<file path="src/rtl/bus_write_monitor.sv">
// bus_write_monitor
//   Passive snoop on the CPU memory bus. Every CPU write is logged into a
//   show-ahead FIFO and folded into a 16-bit signature. The last byte
//   written to WATCH_ADDR is latched. A jump-to-self loop (HALT_REPEAT
//   consecutive opcode fetches from one address) raises a sticky halt flag.
//
//   Optional build macro: MONITOR_FETCH_LOG_EN
//     When defined, opcode fetches are also logged (kind = 1, data = 8'h00).
//     A fetch that coincides with a write is parked in a one-entry skid
//     register and enqueued on a later edge.
//     When undefined, only writes are logged and log_kind is tied to 0.
//
//   Ports
//     ph2        : clock, all state changes on its rising edge
//     resetb     : synchronous active-low reset
//     bus_addr   : CPU address (qualified by bus_we / bus_fetch)
//     bus_wdata  : CPU write data
//     bus_we     : one-cycle write strobe
//     bus_fetch  : one-cycle opcode fetch strobe (SYNC)
//     log_rd     : pop the head entry (ignored while empty)
//     log_valid  : FIFO holds at least one entry
//     log_addr   : head entry address
//     log_data   : head entry data
//     log_kind   : head entry type, 0 = write, 1 = fetch
//     log_count  : number of entries held
//     overflow   : sticky, an entry was dropped
//     signature  : running write signature
//     watch_hit  : sticky, WATCH_ADDR has been written
//     watch_data : last byte written to WATCH_ADDR
//     halted     : sticky halt flag
module bus_write_monitor #(
  parameter int          DEPTH       = 16,
  parameter logic [15:0] WATCH_ADDR  = 16'h0030,
  parameter int          HALT_REPEAT = 3
) (
  input  logic                   ph2,
  input  logic                   resetb,
  input  logic [15:0]            bus_addr,
  input  logic [7:0]             bus_wdata,
  input  logic                   bus_we,
  input  logic                   bus_fetch,
  input  logic                   log_rd,
  output logic                   log_valid,
  output logic [15:0]            log_addr,
  output logic [7:0]             log_data,
  output logic                   log_kind,
  output logic [$clog2(DEPTH):0] log_count,
  output logic                   overflow,
  output logic [15:0]            signature,
  output logic                   watch_hit,
  output logic [7:0]             watch_data,
  output logic                   halted
);

  localparam int AW = $clog2(DEPTH);
  localparam int CW = AW + 1;
  localparam int RW = $clog2(HALT_REPEAT + 1);
  localparam logic [CW-1:0] FULL_CNT = CW'(DEPTH);
  localparam logic [RW-1:0] REP_MAX  = RW'(HALT_REPEAT);

  localparam logic [0:0] ST_RUN    = 1'b0;
  localparam logic [0:0] ST_HALTED = 1'b1;

  // Signature step: 16-bit LFSR shift with the bus byte pair XORed in.
  function automatic logic [15:0] sig_next(input logic [15:0] s,
                                           input logic [7:0]  a,
                                           input logic [7:0]  d);
    logic fb;
    fb = s[15] ^ s[13] ^ s[12] ^ s[10];
    return {s[14:0], fb} ^ {a, d};
  endfunction

  // FIFO storage (data only, never reset) and control
  logic [23:0]   mem_q [DEPTH];
  logic [AW-1:0] wr_ptr_q, wr_ptr_d;
  logic [AW-1:0] rd_ptr_q, rd_ptr_d;
  logic [CW-1:0] count_q, count_d;
  logic          overflow_q, overflow_d;

  logic          push_vld;
  logic [15:0]   push_addr;
  logic [7:0]    push_data;
  logic          fetch_drop;
  logic          pop, full, accept;

  logic [15:0]   sig_q, sig_d;
  logic          hit_q, hit_d;
  logic [7:0]    wdata_q, wdata_d;

  logic [0:0]    state_q, state_d;
  logic [RW-1:0] rep_q, rep_d;
  logic [15:0]   last_q, last_d;

`ifdef MONITOR_FETCH_LOG_EN
  logic          kind_mem_q [DEPTH];
  logic          push_kind;
  logic          skid_vld_q, skid_vld_d;
  logic [15:0]   skid_addr_q, skid_addr_d;

  // Push source priority: current write, then parked fetch, then new fetch.
  // A fetch that cannot be parked (skid already occupied) is dropped.
  always_comb begin
    push_vld    = 1'b0;
    push_addr   = '0;
    push_data   = '0;
    push_kind   = 1'b0;
    fetch_drop  = 1'b0;
    skid_vld_d  = skid_vld_q;
    skid_addr_d = skid_addr_q;
    if (bus_we) begin
      push_vld  = 1'b1;
      push_addr = bus_addr;
      push_data = bus_wdata;
      if (bus_fetch) begin
        if (!skid_vld_q) begin
          skid_vld_d  = 1'b1;
          skid_addr_d = bus_addr;
        end else begin
          fetch_drop = 1'b1;
        end
      end
    end else if (skid_vld_q) begin
      push_vld  = 1'b1;
      push_addr = skid_addr_q;
      push_kind = 1'b1;
      if (bus_fetch) begin
        skid_addr_d = bus_addr;
      end else begin
        skid_vld_d = 1'b0;
      end
    end else if (bus_fetch) begin
      push_vld  = 1'b1;
      push_addr = bus_addr;
      push_kind = 1'b1;
    end
  end
`else
  always_comb begin
    push_vld   = bus_we;
    push_addr  = bus_addr;
    push_data  = bus_wdata;
    fetch_drop = 1'b0;
  end
`endif

  // FIFO bookkeeping; a pop frees the slot for a push on a full FIFO
  always_comb begin
    pop        = log_rd && (count_q != '0);
    full       = (count_q == FULL_CNT);
    accept     = push_vld && (!full || pop);
    wr_ptr_d   = accept ? wr_ptr_q + AW'(1) : wr_ptr_q;
    rd_ptr_d   = pop ? rd_ptr_q + AW'(1) : rd_ptr_q;
    count_d    = count_q;
    if (accept && !pop) begin
      count_d = count_q + CW'(1);
    end else if (!accept && pop) begin
      count_d = count_q - CW'(1);
    end
    overflow_d = overflow_q | (push_vld && !accept) | fetch_drop;
  end

  // Signature and watch register, updated by every write regardless of FIFO
  always_comb begin
    sig_d   = sig_q;
    hit_d   = hit_q;
    wdata_d = wdata_q;
    if (bus_we) begin
      sig_d = sig_next(sig_q, bus_addr[7:0], bus_wdata);
      if (bus_addr == WATCH_ADDR) begin
        hit_d   = 1'b1;
        wdata_d = bus_wdata;
      end
    end
  end

  // Halt detection: rep counts consecutive fetches from last_q.
  // After reset rep is 0, so even a first fetch from 16'h0000 yields rep = 1.
  always_comb begin
    rep_d   = rep_q;
    last_d  = last_q;
    state_d = state_q;
    if (bus_fetch) begin
      if (bus_addr == last_q) begin
        if (rep_q != REP_MAX) begin
          rep_d = rep_q + RW'(1);
        end
      end else begin
        rep_d  = RW'(1);
        last_d = bus_addr;
      end
      if ((state_q == ST_RUN) && (rep_d == REP_MAX)) begin
        state_d = ST_HALTED;
      end
    end
  end

  always_ff @(posedge ph2) begin
    if (!resetb) begin
      wr_ptr_q   <= '0;
      rd_ptr_q   <= '0;
      count_q    <= '0;
      overflow_q <= 1'b0;
      sig_q      <= 16'h0000;
      hit_q      <= 1'b0;
      wdata_q    <= 8'h00;
      state_q    <= ST_RUN;
      rep_q      <= '0;
      last_q     <= 16'h0000;
    end else begin
      wr_ptr_q   <= wr_ptr_d;
      rd_ptr_q   <= rd_ptr_d;
      count_q    <= count_d;
      overflow_q <= overflow_d;
      sig_q      <= sig_d;
      hit_q      <= hit_d;
      wdata_q    <= wdata_d;
      state_q    <= state_d;
      rep_q      <= rep_d;
      last_q     <= last_d;
    end
  end

`ifdef MONITOR_FETCH_LOG_EN
  always_ff @(posedge ph2) begin
    if (!resetb) begin
      skid_vld_q  <= 1'b0;
      skid_addr_q <= 16'h0000;
    end else begin
      skid_vld_q  <= skid_vld_d;
      skid_addr_q <= skid_addr_d;
    end
  end

  always_ff @(posedge ph2) begin
    if (accept) begin
      kind_mem_q[wr_ptr_q] <= push_kind;
    end
  end

  assign log_kind = log_valid & kind_mem_q[rd_ptr_q];
`else
  assign log_kind = 1'b0;
`endif

  always_ff @(posedge ph2) begin
    if (accept) begin
      mem_q[wr_ptr_q] <= {push_addr, push_data};
    end
  end

  // Head fields read as zero while empty, which also gives zero after reset
  assign log_valid  = (count_q != '0);
  assign log_addr   = log_valid ? mem_q[rd_ptr_q][23:8] : 16'h0000;
  assign log_data   = log_valid ? mem_q[rd_ptr_q][7:0]  : 8'h00;
  assign log_count  = count_q;
  assign overflow   = overflow_q;
  assign signature  = sig_q;
  assign watch_hit  = hit_q;
  assign watch_data = wdata_q;
  assign halted     = (state_q == ST_HALTED);

endmodule

</file>
<file path="config.mk">
export PLATFORM = asap7
export DESIGN_NAME = bus_write_monitor
export DESIGN_NICKNAME = d
export VERILOG_FILES = /design/src/rtl/bus_write_monitor.sv
export SDC_FILE = /design/constraint.sdc
export NUM_CORES = 1
export LEC_CHECK = 0
export BUFFER_PORTS_ARGS = -buffer_cell BUFx2_ASAP7_75t_R
export CAP_MARGIN = 20
export CORE_ASPECT_RATIO = 1.4
export CORE_MARGIN = 2.5
export CORE_UTILIZATION = 45
export CORNER = TC
export DETAILED_ROUTE_END_ITERATION = 8
export PLACE_DENSITY = 0.64
export SYNTH_ARGS = -nofsm -noshare
export SYNTH_HDL_FRONTEND = slang
export SYNTH_SLANG_ARGS = --single-unit
export TNS_END_PERCENT = 10
</file>
<file path="constraint.sdc">
# times in ps, capacitances in fF
create_clock -name ph2 -period 350 [get_ports ph2]
set_input_delay 70 -clock ph2 [delete_from_list [all_inputs] [get_ports ph2]]
set_output_delay 70 -clock ph2 [all_outputs]
set_load 0.5 [all_outputs]
</file>
==> metrics.md, run 1 <==
| Metric | Value |
|---|---|
| Sequential-to-total area share from yosys stat | 42.8% |
| Maximum level of the CTS H-tree | 1 |
| Count of port buffers added during placement | 85 |
| Total leakage power | 302 nW |
| Via count | 20342 |
| Vert. Die Dim | 35.8 um |
| Minimum setup slack in the final design | -111 ps |
| DRC errors left | 0 |
| Commonest non-fill, non-tap cell in the layout | NAND2x1_ASAP7_75t_R |
| Period utilization | 132% |
| Comb power frac | 32.9% |
| I/O Pins | 87 |
| Area share of the largest cell type after synthesis | 42.8% |
| Final standard cell area without fillers | 329 um^2 |
| Setup clock skew after layout | roughly 12 ps |
| Final critical delay including setup and external delays | 461 ps |
| Place WS | between 0.7 and 0.8 ps |
| Rel. slew slack | 46.1% |
| Starting DRC count in detailed routing | 544 |
| Initial standard-cell utilization of the core | 45.5% |
| Status | finished with violations |
| Diode insertion count for antenna repair | 0 |
| Core Rows | ~110 |
| Number of placed instances, taps included | 2563 |
| Maximum clock rate | roughly 2200 MHz |
| Antenna Violating Nets Remaining | 0 |
| Die Area | 964 um^2 |
| Die Width | 27.0 um |
| Endpoints failing setup | 25 |
| HPWL after detailed placement | 4.41 mm |
| Number of detailed-route iterations in the first pass | 5 |
| CTS buffer count | 23 |
| Xor and xnor area share after synthesis | under 10% |
| Overall fraction of global-route tracks in use | 8.16% |
| Crit Reg-Reg Endpoint | mem_q[11][17]$_DFFE_PP_ |
| Count of unique library cells instantiated by Yosys | 34 |
| Slew Viols, Final | 0 |
| Largest cells by area after synthesis | DFFHQNx1_ASAP7_75t_R 43%, NAND2x1_ASAP7_75t_R 17%, OA21x2_ASAP7_75t_R 12% |
| Maximum number of pins on one net before global-route repair | 66 |
| Post-DR wirelength/cell | 2.60 um |
| Violated checks | setup timing |
| Sequential Power Share | 44.2% |
| Number of warnings issued by yosys | 1 |
| TritonCTS clock tree | built |
| Placer Congestion | ~0.56 |
| Clock power share | between 20% and 30% |
| Arrival time at the worst endpoint | 391 ps |
| Area growth from synthesis to layout | 8.08% |
| Core Footprint | 669 um^2 |
| Mean instance size in the synthesized netlist | 0.129 um^2 |
| Worst-path fanout max | 53 |
| Class of the worst hold path | input port to flip-flop |
| Least-Margin Pin Slew | 172 ps |
| Total gr overflow | 0 |
| CTS Buffer Depth | 3 |
| Startpoint kind of the worst setup timing path | flip-flop |
| Number of register bits inferred by synthesis | about 450 |
| Fraction of layout instances using a drive strength above 1 | 40.5% |
| Number of cells traversed by the worst hold path | 3 |
| Total wire length | ~7 mm |
| Ys async rst share | 0% |
| Simple-gate portion of the synthesized area | about a fifth |
| Path type of the worst setup path | flip-flop to output port |
| Top cell type by total area after synthesis | DFFHQNx1_ASAP7_75t_R |
| Number of nets in the finished design | 2406 |
| Fraction of the mapped netlist area in adder cells | 0.110% |
| Largest family of logic cells by synthesized area | compound AO/OA/AOI/OAI gates |
| Psw | 0.00128 W |
| RSZ-0062 raised after global routing | yes |
| Worst Setup EP | log_data[6] |
| Number of non-filler instances in the completed layout | between 2000 and 3000 |
| Launching point of the worst reg2reg path | log_count[2]$_SDFFE_PN0P_ |
| Cell Area, Synth | a little over 300 um^2 |
| Data required, critical path | 280 ps |
| Worst-path clk slew | ~17 ps |
| Sink Count | 446 |
| Maximum vdd drop | 6620 uV |
| Latest clock arrival within the worst-skew pair | ~95 ps |
| Gate count of the mapped netlist | 2349 |
| Flip-flop cell with the highest count after synthesis | DFFHQNx1_ASAP7_75t_R |
| Internal portion of total power | 0.00323 W |
| Fraction of power spent switching nets | 28.4% |
| Root buf cell | BUFx8_ASAP7_75t_R |
| Depth of the worst register-to-register path | 8 |
| Net count after synthesis | 2379 |
| # Max-Cap Violations | 0 |
| Post-place instance area | approximately 310 um^2 |
| Commonest cells after routing, fill and taps aside | 584 x NAND2x1_ASAP7_75t_R, 444 x DFFHQNx1_ASAP7_75t_R, 367 x OA21x2_ASAP7_75t_R |
| Power density over cell area | 13700 nW/um^2 |
| Setup TNS | -2210 ps |
| Type of element capturing the critical path | output port |
| Final Hold Vio Count | 0 |
| Vias in the first global route | approximately 18000 |
| First-pass GRT wire length | 10.2 mm |
| Via density per instance | 7.78 |
| Setup slack of the worst register-to-register path | 5 ps |
| Synthesized-area fraction occupied by ao, oa, aoi and oai cells | 25.2% |
==> area by class of cell <==
cell class,count,area [um^2]
Tap cell,226,6.59
Clock inverter,1,0.0729
Multi-Input combinational cell,1440,147
Inverter,241,10.6
Clock buffer,36,9.00
Fill cell,3301,340
Tie cell,1,0.0437
Timing Repair Buffer,223,25.5
Sequential cell,446,130
==> synth_stat cells (2+ instances only) <==
library cell,n
AND3x1_ASAP7_75t_R,29
NOR2x1_ASAP7_75t_R,40
INVx1_ASAP7_75t_R,240
OA33x2_ASAP7_75t_R,48
BUFx3_ASAP7_75t_R,20
OR5x1_ASAP7_75t_R,6
OR3x1_ASAP7_75t_R,20
AOI221x1_ASAP7_75t_R,17
OA211x2_ASAP7_75t_R,217
NAND2x1_ASAP7_75t_R,586
BUFx6f_ASAP7_75t_R,4
OR4x1_ASAP7_75t_R,6
AND5x1_ASAP7_75t_R,2
OR2x2_ASAP7_75t_R,4
AND4x1_ASAP7_75t_R,4
AO21x1_ASAP7_75t_R,30
OA21x2_ASAP7_75t_R,367
XNOR2x2_ASAP7_75t_R,9
AND2x2_ASAP7_75t_R,13
BUFx4f_ASAP7_75t_R,2
DFFHQNx1_ASAP7_75t_R,446
XOR2x2_ASAP7_75t_R,32
OAI21x1_ASAP7_75t_R,3
BUFx2_ASAP7_75t_R,194
==> flip-flops by register name, summed over array words and instances, names as in the netlist, named ones only <==
name / cells
overflow: 1
log_count: 5
signature: 16
rd_ptr_q: 4
wr_ptr_q: 4
rep_q: 2
watch_hit: 1
watch_data: 8
halted: 1
last_q: 16
mem_q: 384
==> worst min path at each step <==
stage	start	end	slack (ps)
after floorplan	watch_hit$_SDFFE_PN0P_	watch_hit$_SDFFE_PN0P_	52
after CTS	bus_addr[12]	last_q[12]$_SDFFE_PN0P_	4
after global routing	bus_addr[10]	last_q[10]$_SDFFE_PN0P_	7
final	bus_addr[8]	last_q[8]$_SDFFE_PN0P_	10
after global placement	watch_hit$_SDFFE_PN0P_	watch_hit$_SDFFE_PN0P_	54
after detailed placement	watch_hit$_SDFFE_PN0P_	watch_hit$_SDFFE_PN0P_	56
==> logic make-up (layout without fill, tap and decap cells) <==
| logic type | after synthesis | in the layout |
|---|---|---|
| buf+inv | 462 | 501 |
| simple gates | 713 | 713 |
| xor+xnor | 41 | 41 |
| compound gates | 684 | 684 |
| fa+ha+maj | 2 | 2 |
| flops | 446 | 446 |
| other cells | 1 | 1 |
==> layer usage <==
| metal | routed length (um) | global-route usage, % |
|---|---|---|
| M2 | 2520 | 17.6 |
| M3 | 3580 | 18.5 |
| M4 | 589 | 1.90 |
| M5 | 119 | 1.13 |
| M6 | 0 | 0 |
| M7 | 0 | 0 |
==> worst max-delay path: stages, from the launching register on <==
cell                  delay (ps)
DFFHQNx3_ASAP7_75t_R          74
BUFx6f_ASAP7_75t_R            28
BUFx24_ASAP7_75t_R            29
OA211x2_ASAP7_75t_R           56
OA33x2_ASAP7_75t_R            38
AND3x1_ASAP7_75t_R            20
BUFx3_ASAP7_75t_R             19
==> per-stage QoR <==
stage	utilization [%]	hold WS, ps	power (W)
after CTS	49.1	3.75	0.00454
after global placement	47.0	53.7	0.00344
after floorplan	-	51.9	0.00316
after detailed placement	47.0	55.6	0.00344
final	49.1	10.5	0.00452
after global routing	49.1	7.14	0.00465
==> timing repair <==
| item | CTS | global route |
|---|---|---|
| gates cloned | 10 | 0 |
| gates resized for setup | 62 | 4 |
| hold buffers | 1 | 0 |
| endpoints found under the setup margin | 25 | 25 |
| endpoints found under the hold margin | 2 | 0 |
| setup buffers | 3 | 0 |
| pin swaps | 14 | 13 |
==> power groups by stage <==
stage               Clock [W]  Combinational (W)  Sequential [W]
global placement            0            0.00139         0.00204
detailed placement          0            0.00140         0.00204
finish                0.00104            0.00149         0.00199
CTS                   0.00105            0.00149         0.00200
global route          0.00108            0.00156         0.00200
floorplan                   0            0.00113         0.00203
Power figures use the tool's default switching activity.
==> run 2, diff against run 1 <==
- ABC_AREA: default -> 1
==> run 2 against run 1 <==
Effect of this change:
- the flow still finishes with violations (setup timing)
- register-to-register slack about the same
- sequential power increased by 4%
- routed wire length increased by 4.6%
- utilization fell by 0.52 points
- clock-buffer cell count down 1
==> metrics.md, run 2 <==
| Metric | Value |
|---|---|
| Startpoint kind of the worst setup timing path | flip-flop (unchanged) |
| Total of fill cells in the finished design | 3171 (was 3301) |
| Flip-flop count of the largest register after layout | 384 (unchanged) |
| Diode insertion count for antenna repair | 0 (unchanged) |
| Sequential-to-total area share from yosys stat | 42.9% (was 42.8%) |
| Final standard cell area without fillers | 324 um^2 (was 329 um^2) |
| Xor and xnor area share after synthesis | 1.80% (was 2.16%) |
| Class of the worst hold path | input port to flip-flop (unchanged) |
| Busiest layer in global routing | M3 (unchanged) |
| TritonCTS clock tree | built (unchanged) |
| Number of register bits inferred by synthesis | 446 (unchanged) |
| Least-Margin Pin Slew | 99.7 ps (was 172 ps) |
| Cell Area, Synth | 303 um^2 (was 304 um^2) |
| Maximum clock rate | 2170 MHz (about the same) |
| Top cell type by total area after synthesis | DFFHQNx1_ASAP7_75t_R (unchanged) |
| Fraction of power spent switching nets | 30.0% (was 28.4%) |
| Mean instance size in the synthesized netlist | 0.131 um^2 (was 0.129 um^2) |
| Comb power frac | 35.9% (was 32.9%) |
| Area growth from synthesis to layout | 6.93% (was 8.08%) |
| Data required, critical path | 280 ps (about the same) |
| Final Hold Vio Count | 0 (unchanged) |
| Initial standard-cell utilization of the core | 45.5% (about the same) |
| Via density per instance | 7.88 (was 7.78) |
| Count of port buffers added during placement | 85 (unchanged) |
| Worst-path clk slew | 18 ps (was 17 ps) |
| Root buf cell | BUFx8_ASAP7_75t_R (unchanged) |
| Sink Count | 446 (unchanged) |
| Commonest cells after routing, fill and taps aside | 554 x AO21x1_ASAP7_75t_R, 443 x DFFHQNx1_ASAP7_75t_R, 250 x OA21x2_ASAP7_75t_R (was 584 x NAND2x1_ASAP7_75t_R, 444 x DFFHQNx1_ASAP7_75t_R, 367 x OA21x2_ASAP7_75t_R) |
| Fraction of layout instances using a drive strength above 1 | 31.1% (was 40.5%) |
| Total leakage power | 318 nW (was 302 nW) |
| Via count | 20202 (was 20342) |
| Global routing usage on M3 | 19.0% (was 18.5%) |
| Minimum setup slack in the final design | -110 ps (was -111 ps) |
| Arrival time at the worst endpoint | 390 ps (was 391 ps) |
| Simple-gate portion of the synthesized area | 15.0% (was 20.7%) |
| CTS buffer count | 23 (unchanged) |
| Flip-flop and latch area | 130 um^2 (about the same) |
| Internal portion of total power | 0.00345 W (was 0.00323 W) |
| Violated checks | setup timing (unchanged) |
| Most flop-heavy register | mem_q (unchanged) |
| DRC errors left | 0 (unchanged) |
| Number of placed instances, taps included | 2508 (was 2563) |
| Ys async rst share | 0% (unchanged) |
| Psw | 0.00148 W (was 0.00128 W) |
| Number of warnings issued by yosys | 1 (unchanged) |
| RSZ-0062 raised after global routing | yes (unchanged) |
| # Max-Cap Violations | 0 (unchanged) |
| Period utilization | 132% (about the same) |
| Latest clock arrival within the worst-skew pair | 95 ps (about the same) |
| Commonest non-fill, non-tap cell in the layout | AO21x1_ASAP7_75t_R (was NAND2x1_ASAP7_75t_R) |
| Largest family of logic cells by synthesized area | compound AO/OA/AOI/OAI gates (unchanged) |
| Clock power share | 22.3% (was 22.9%) |
| M2 capacity usage during global routing | 18.2% (was 17.6%) |
| CTS Buffer Depth | 3 (unchanged) |
| Synthesized-area fraction occupied by ao, oa, aoi and oai cells | 32.8% (was 25.2%) |
| Area of the multi-input gates | 151 um^2 (was 147 um^2) |
| Endpoints failing setup | 25 (unchanged) |
| Core Rows | 113 (unchanged) |
| M4 usage in global routing | 1.99% (was 1.90%) |
| Type of element capturing the critical path | output port (unchanged) |
| Vert. Die Dim | 35.7 um (was 35.8 um) |
| Library cell with the highest instance count after synthesis | AO21x1_ASAP7_75t_R (was NAND2x1_ASAP7_75t_R) |
| Largest cells by area after synthesis | DFFHQNx1_ASAP7_75t_R 43%, AO21x1_ASAP7_75t_R 16%, OA21x2_ASAP7_75t_R 8.4% (was DFFHQNx1_ASAP7_75t_R 43%, NAND2x1_ASAP7_75t_R 17%, OA21x2_ASAP7_75t_R 12%) |
| Rel. slew slack | 68.9% (was 46.1%) |
| HPWL after detailed placement | 4.37 mm (was 4.41 mm) |
| Starting DRC count in detailed routing | 495 (was 544) |
| Total wire length | 7.11 mm (was 6.80 mm) |
| Status | finished with violations (unchanged) |
| Area share of the largest cell type after synthesis | 42.9% (was 42.8%) |
| Vias in the first global route | 18385 (was 18227) |
| Sequential Power Share | 41.8% (was 44.2%) |
| Number of detailed-route iterations in the first pass | 4 (was 5) |
| Core Footprint | 667 um^2 (was 669 um^2) |
| Post-layout power | 0.00493 W (was 0.00452 W) |
| Slew Viols, Final | 0 (unchanged) |
| Gate count of the mapped netlist | 2315 (was 2349) |
| Maximum vdd drop | 7000 uV (was 6620 uV) |
| Flip-flop cell with the highest count after synthesis | DFFHQNx1_ASAP7_75t_R (unchanged) |
| Die Area | 962 um^2 (was 964 um^2) |
| Place WS | -6.28 ps (was 0.763 ps) |
| Worst-path fanout max | 39 (was 53) |
| Fraction of the mapped netlist area in adder cells | 0.111% (was 0.110%) |
| Overall fraction of global-route tracks in use | 8.44% (was 8.16%) |
| Hold Buf Count CTS | 0 (was 1) |
| Commonest cells in the netlist | 554 x AO21x1_ASAP7_75t_R, 446 x DFFHQNx1_ASAP7_75t_R, 250 x OA21x2_ASAP7_75t_R, 240 x NAND2x1_ASAP7_75t_R, 211 x NOR2x1_ASAP7_75t_R (was 586 x NAND2x1_ASAP7_75t_R, 446 x DFFHQNx1_ASAP7_75t_R, 367 x OA21x2_ASAP7_75t_R, 240 x INVx1_ASAP7_75t_R, 217 x OA211x2_ASAP7_75t_R) |
| Power density over cell area | 15200 nW/um^2 (was 13700 nW/um^2) |
| Total gr overflow | 0 (unchanged) |
| I/O Pins | 87 (unchanged) |
| Maximum number of pins on one net before global-route repair | 63 (was 66) |
| Post-place instance area | 309 um^2 (was 315 um^2) |
| Count of unique library cells instantiated by Yosys | 38 (was 34) |
| Number of non-filler instances in the completed layout | 2564 (was 2614) |
| Post-DR wirelength/cell | 2.77 um (was 2.60 um) |
| Final critical delay including setup and external delays | 460 ps (was 461 ps) |
| Number of nets in the finished design | 2355 (was 2406) |
| Post-route worst hold slack | 7.02 ps (was 10.5 ps) |
| Path type of the worst setup path | flip-flop to output port (unchanged) |
| Antenna Violating Nets Remaining | 0 (unchanged) |
| Die Width | 26.9 um (was 27.0 um) |
| Maximum level of the CTS H-tree | 1 (unchanged) |
| Net count after synthesis | 2345 (was 2379) |
| First-pass GRT wire length | 10.5 mm (was 10.2 mm) |
| Setup clock skew after layout | 10.1 ps (was 11.5 ps) |
| Placer Congestion | 0.558 (was 0.564) |
-- run 2: changes by cell type in the layout (fill, tap and decap cells not counted), moves of 19 or more --
cell,delta
OA211x2_ASAP7_75t_R,-214
NAND2x1_ASAP7_75t_R,-344
AO21x1_ASAP7_75t_R,+524
NOR2x1_ASAP7_75t_R,+172
INVx1_ASAP7_75t_R,-178
AOI21x1_ASAP7_75t_R,+48
OAI21x1_ASAP7_75t_R,+19
OA21x2_ASAP7_75t_R,-117
OA33x2_ASAP7_75t_R,-48
AO21x2_ASAP7_75t_R,+160
-- run 2: timing repair --
| item | CTS | global route |
|---|---|---|
| pin swaps | 23 | 21 |
| setup endpoints to repair | 25 | 216 |
| resized for setup | 36 | 38 |
| hold endpoints to repair | 0 | 0 |
| setup buffers | 6 | 1 |
| gates cloned | 6 | 6 |
-- run 2: layer usage --
layer,wire length [um],share of wire (%)
M2,2650,37
M3,3710,52
M4,631,8.9
M5,123,1.7
M6,0,0
M7,0,0
-- run 2: path summary, 6_finish.rpt --
kind | startpoint | endpoint | cells past startpoint | slack [ps]
hold / removal | bus_addr[0] | last_q[0]$_SDFFE_PN0P_ | 3 | 7
setup reg to reg | log_count[0]$_SDFFE_PN0P_ | mem_q[13][6]$_DFFE_PP_ | 10 | 4
hold reg to reg | halted$_SDFFE_PN0P_ | halted$_SDFFE_PN0P_ | 1 | 54
setup / recovery | flip-flop | log_addr[8] | 9 | -110
-- run 2: worst max-delay path, cell delays in order, from the launching register on --
cell	delay [ps]
DFFHQNx3_ASAP7_75t_R	80
BUFx4f_ASAP7_75t_R	31
BUFx16f_ASAP7_75t_R	25
AO21x1_ASAP7_75t_R	32
AO21x1_ASAP7_75t_R	23
NAND2x1_ASAP7_75t_R	14
NAND2x1_ASAP7_75t_R	9
AO21x1_ASAP7_75t_R	27
AOI21x1_ASAP7_75t_R	14
BUFx3_ASAP7_75t_R	21
-- run 2: cells by family after synthesis --
group,count (synthesis)
buffers and inverters,289
flip-flops,446
AO/OA/AOI/OAI,1041
other,1
XOR/XNOR,34
adder cells (fa/ha/maj),2
AND/OR/NAND/NOR,502
-- run 2: stage by stage --
step	utilization (%)	TNS (ps)
after detailed placement	46.4	-8.27
after CTS	48.3	-2378
after global routing	48.6	-3010
final	48.6	-2391
after floorplan	-	0
after global placement	46.4	-9.12
-- run 2: power groups by stage --
| stage | clock, W | combinational (W) | sequential, W |
|---|---|---|---|
| 2_1_floorplan | 0 | 0.00131 | 0.00210 |
| 3_3_place_gp | 0 | 0.00163 | 0.00211 |
| 3_5_place_dp | 0 | 0.00164 | 0.00211 |
| 4_1_cts | 0.00111 | 0.00173 | 0.00206 |
| 5_1_grt | 0.00114 | 0.00185 | 0.00207 |
| 6_report | 0.00110 | 0.00177 | 0.00206 |
-- run 2: cell type report --
class	instances	area share, %
multi-input cells	1579	46.4
flip-flops and latches	446	40.1
repair buffers	207	7.38
clock buffers	35	2.92
well taps	226	2.03
inverters	66	0.962
clock inverters	3	0.103
repair inverters	1	0.0449
tie cells	1	0.0135
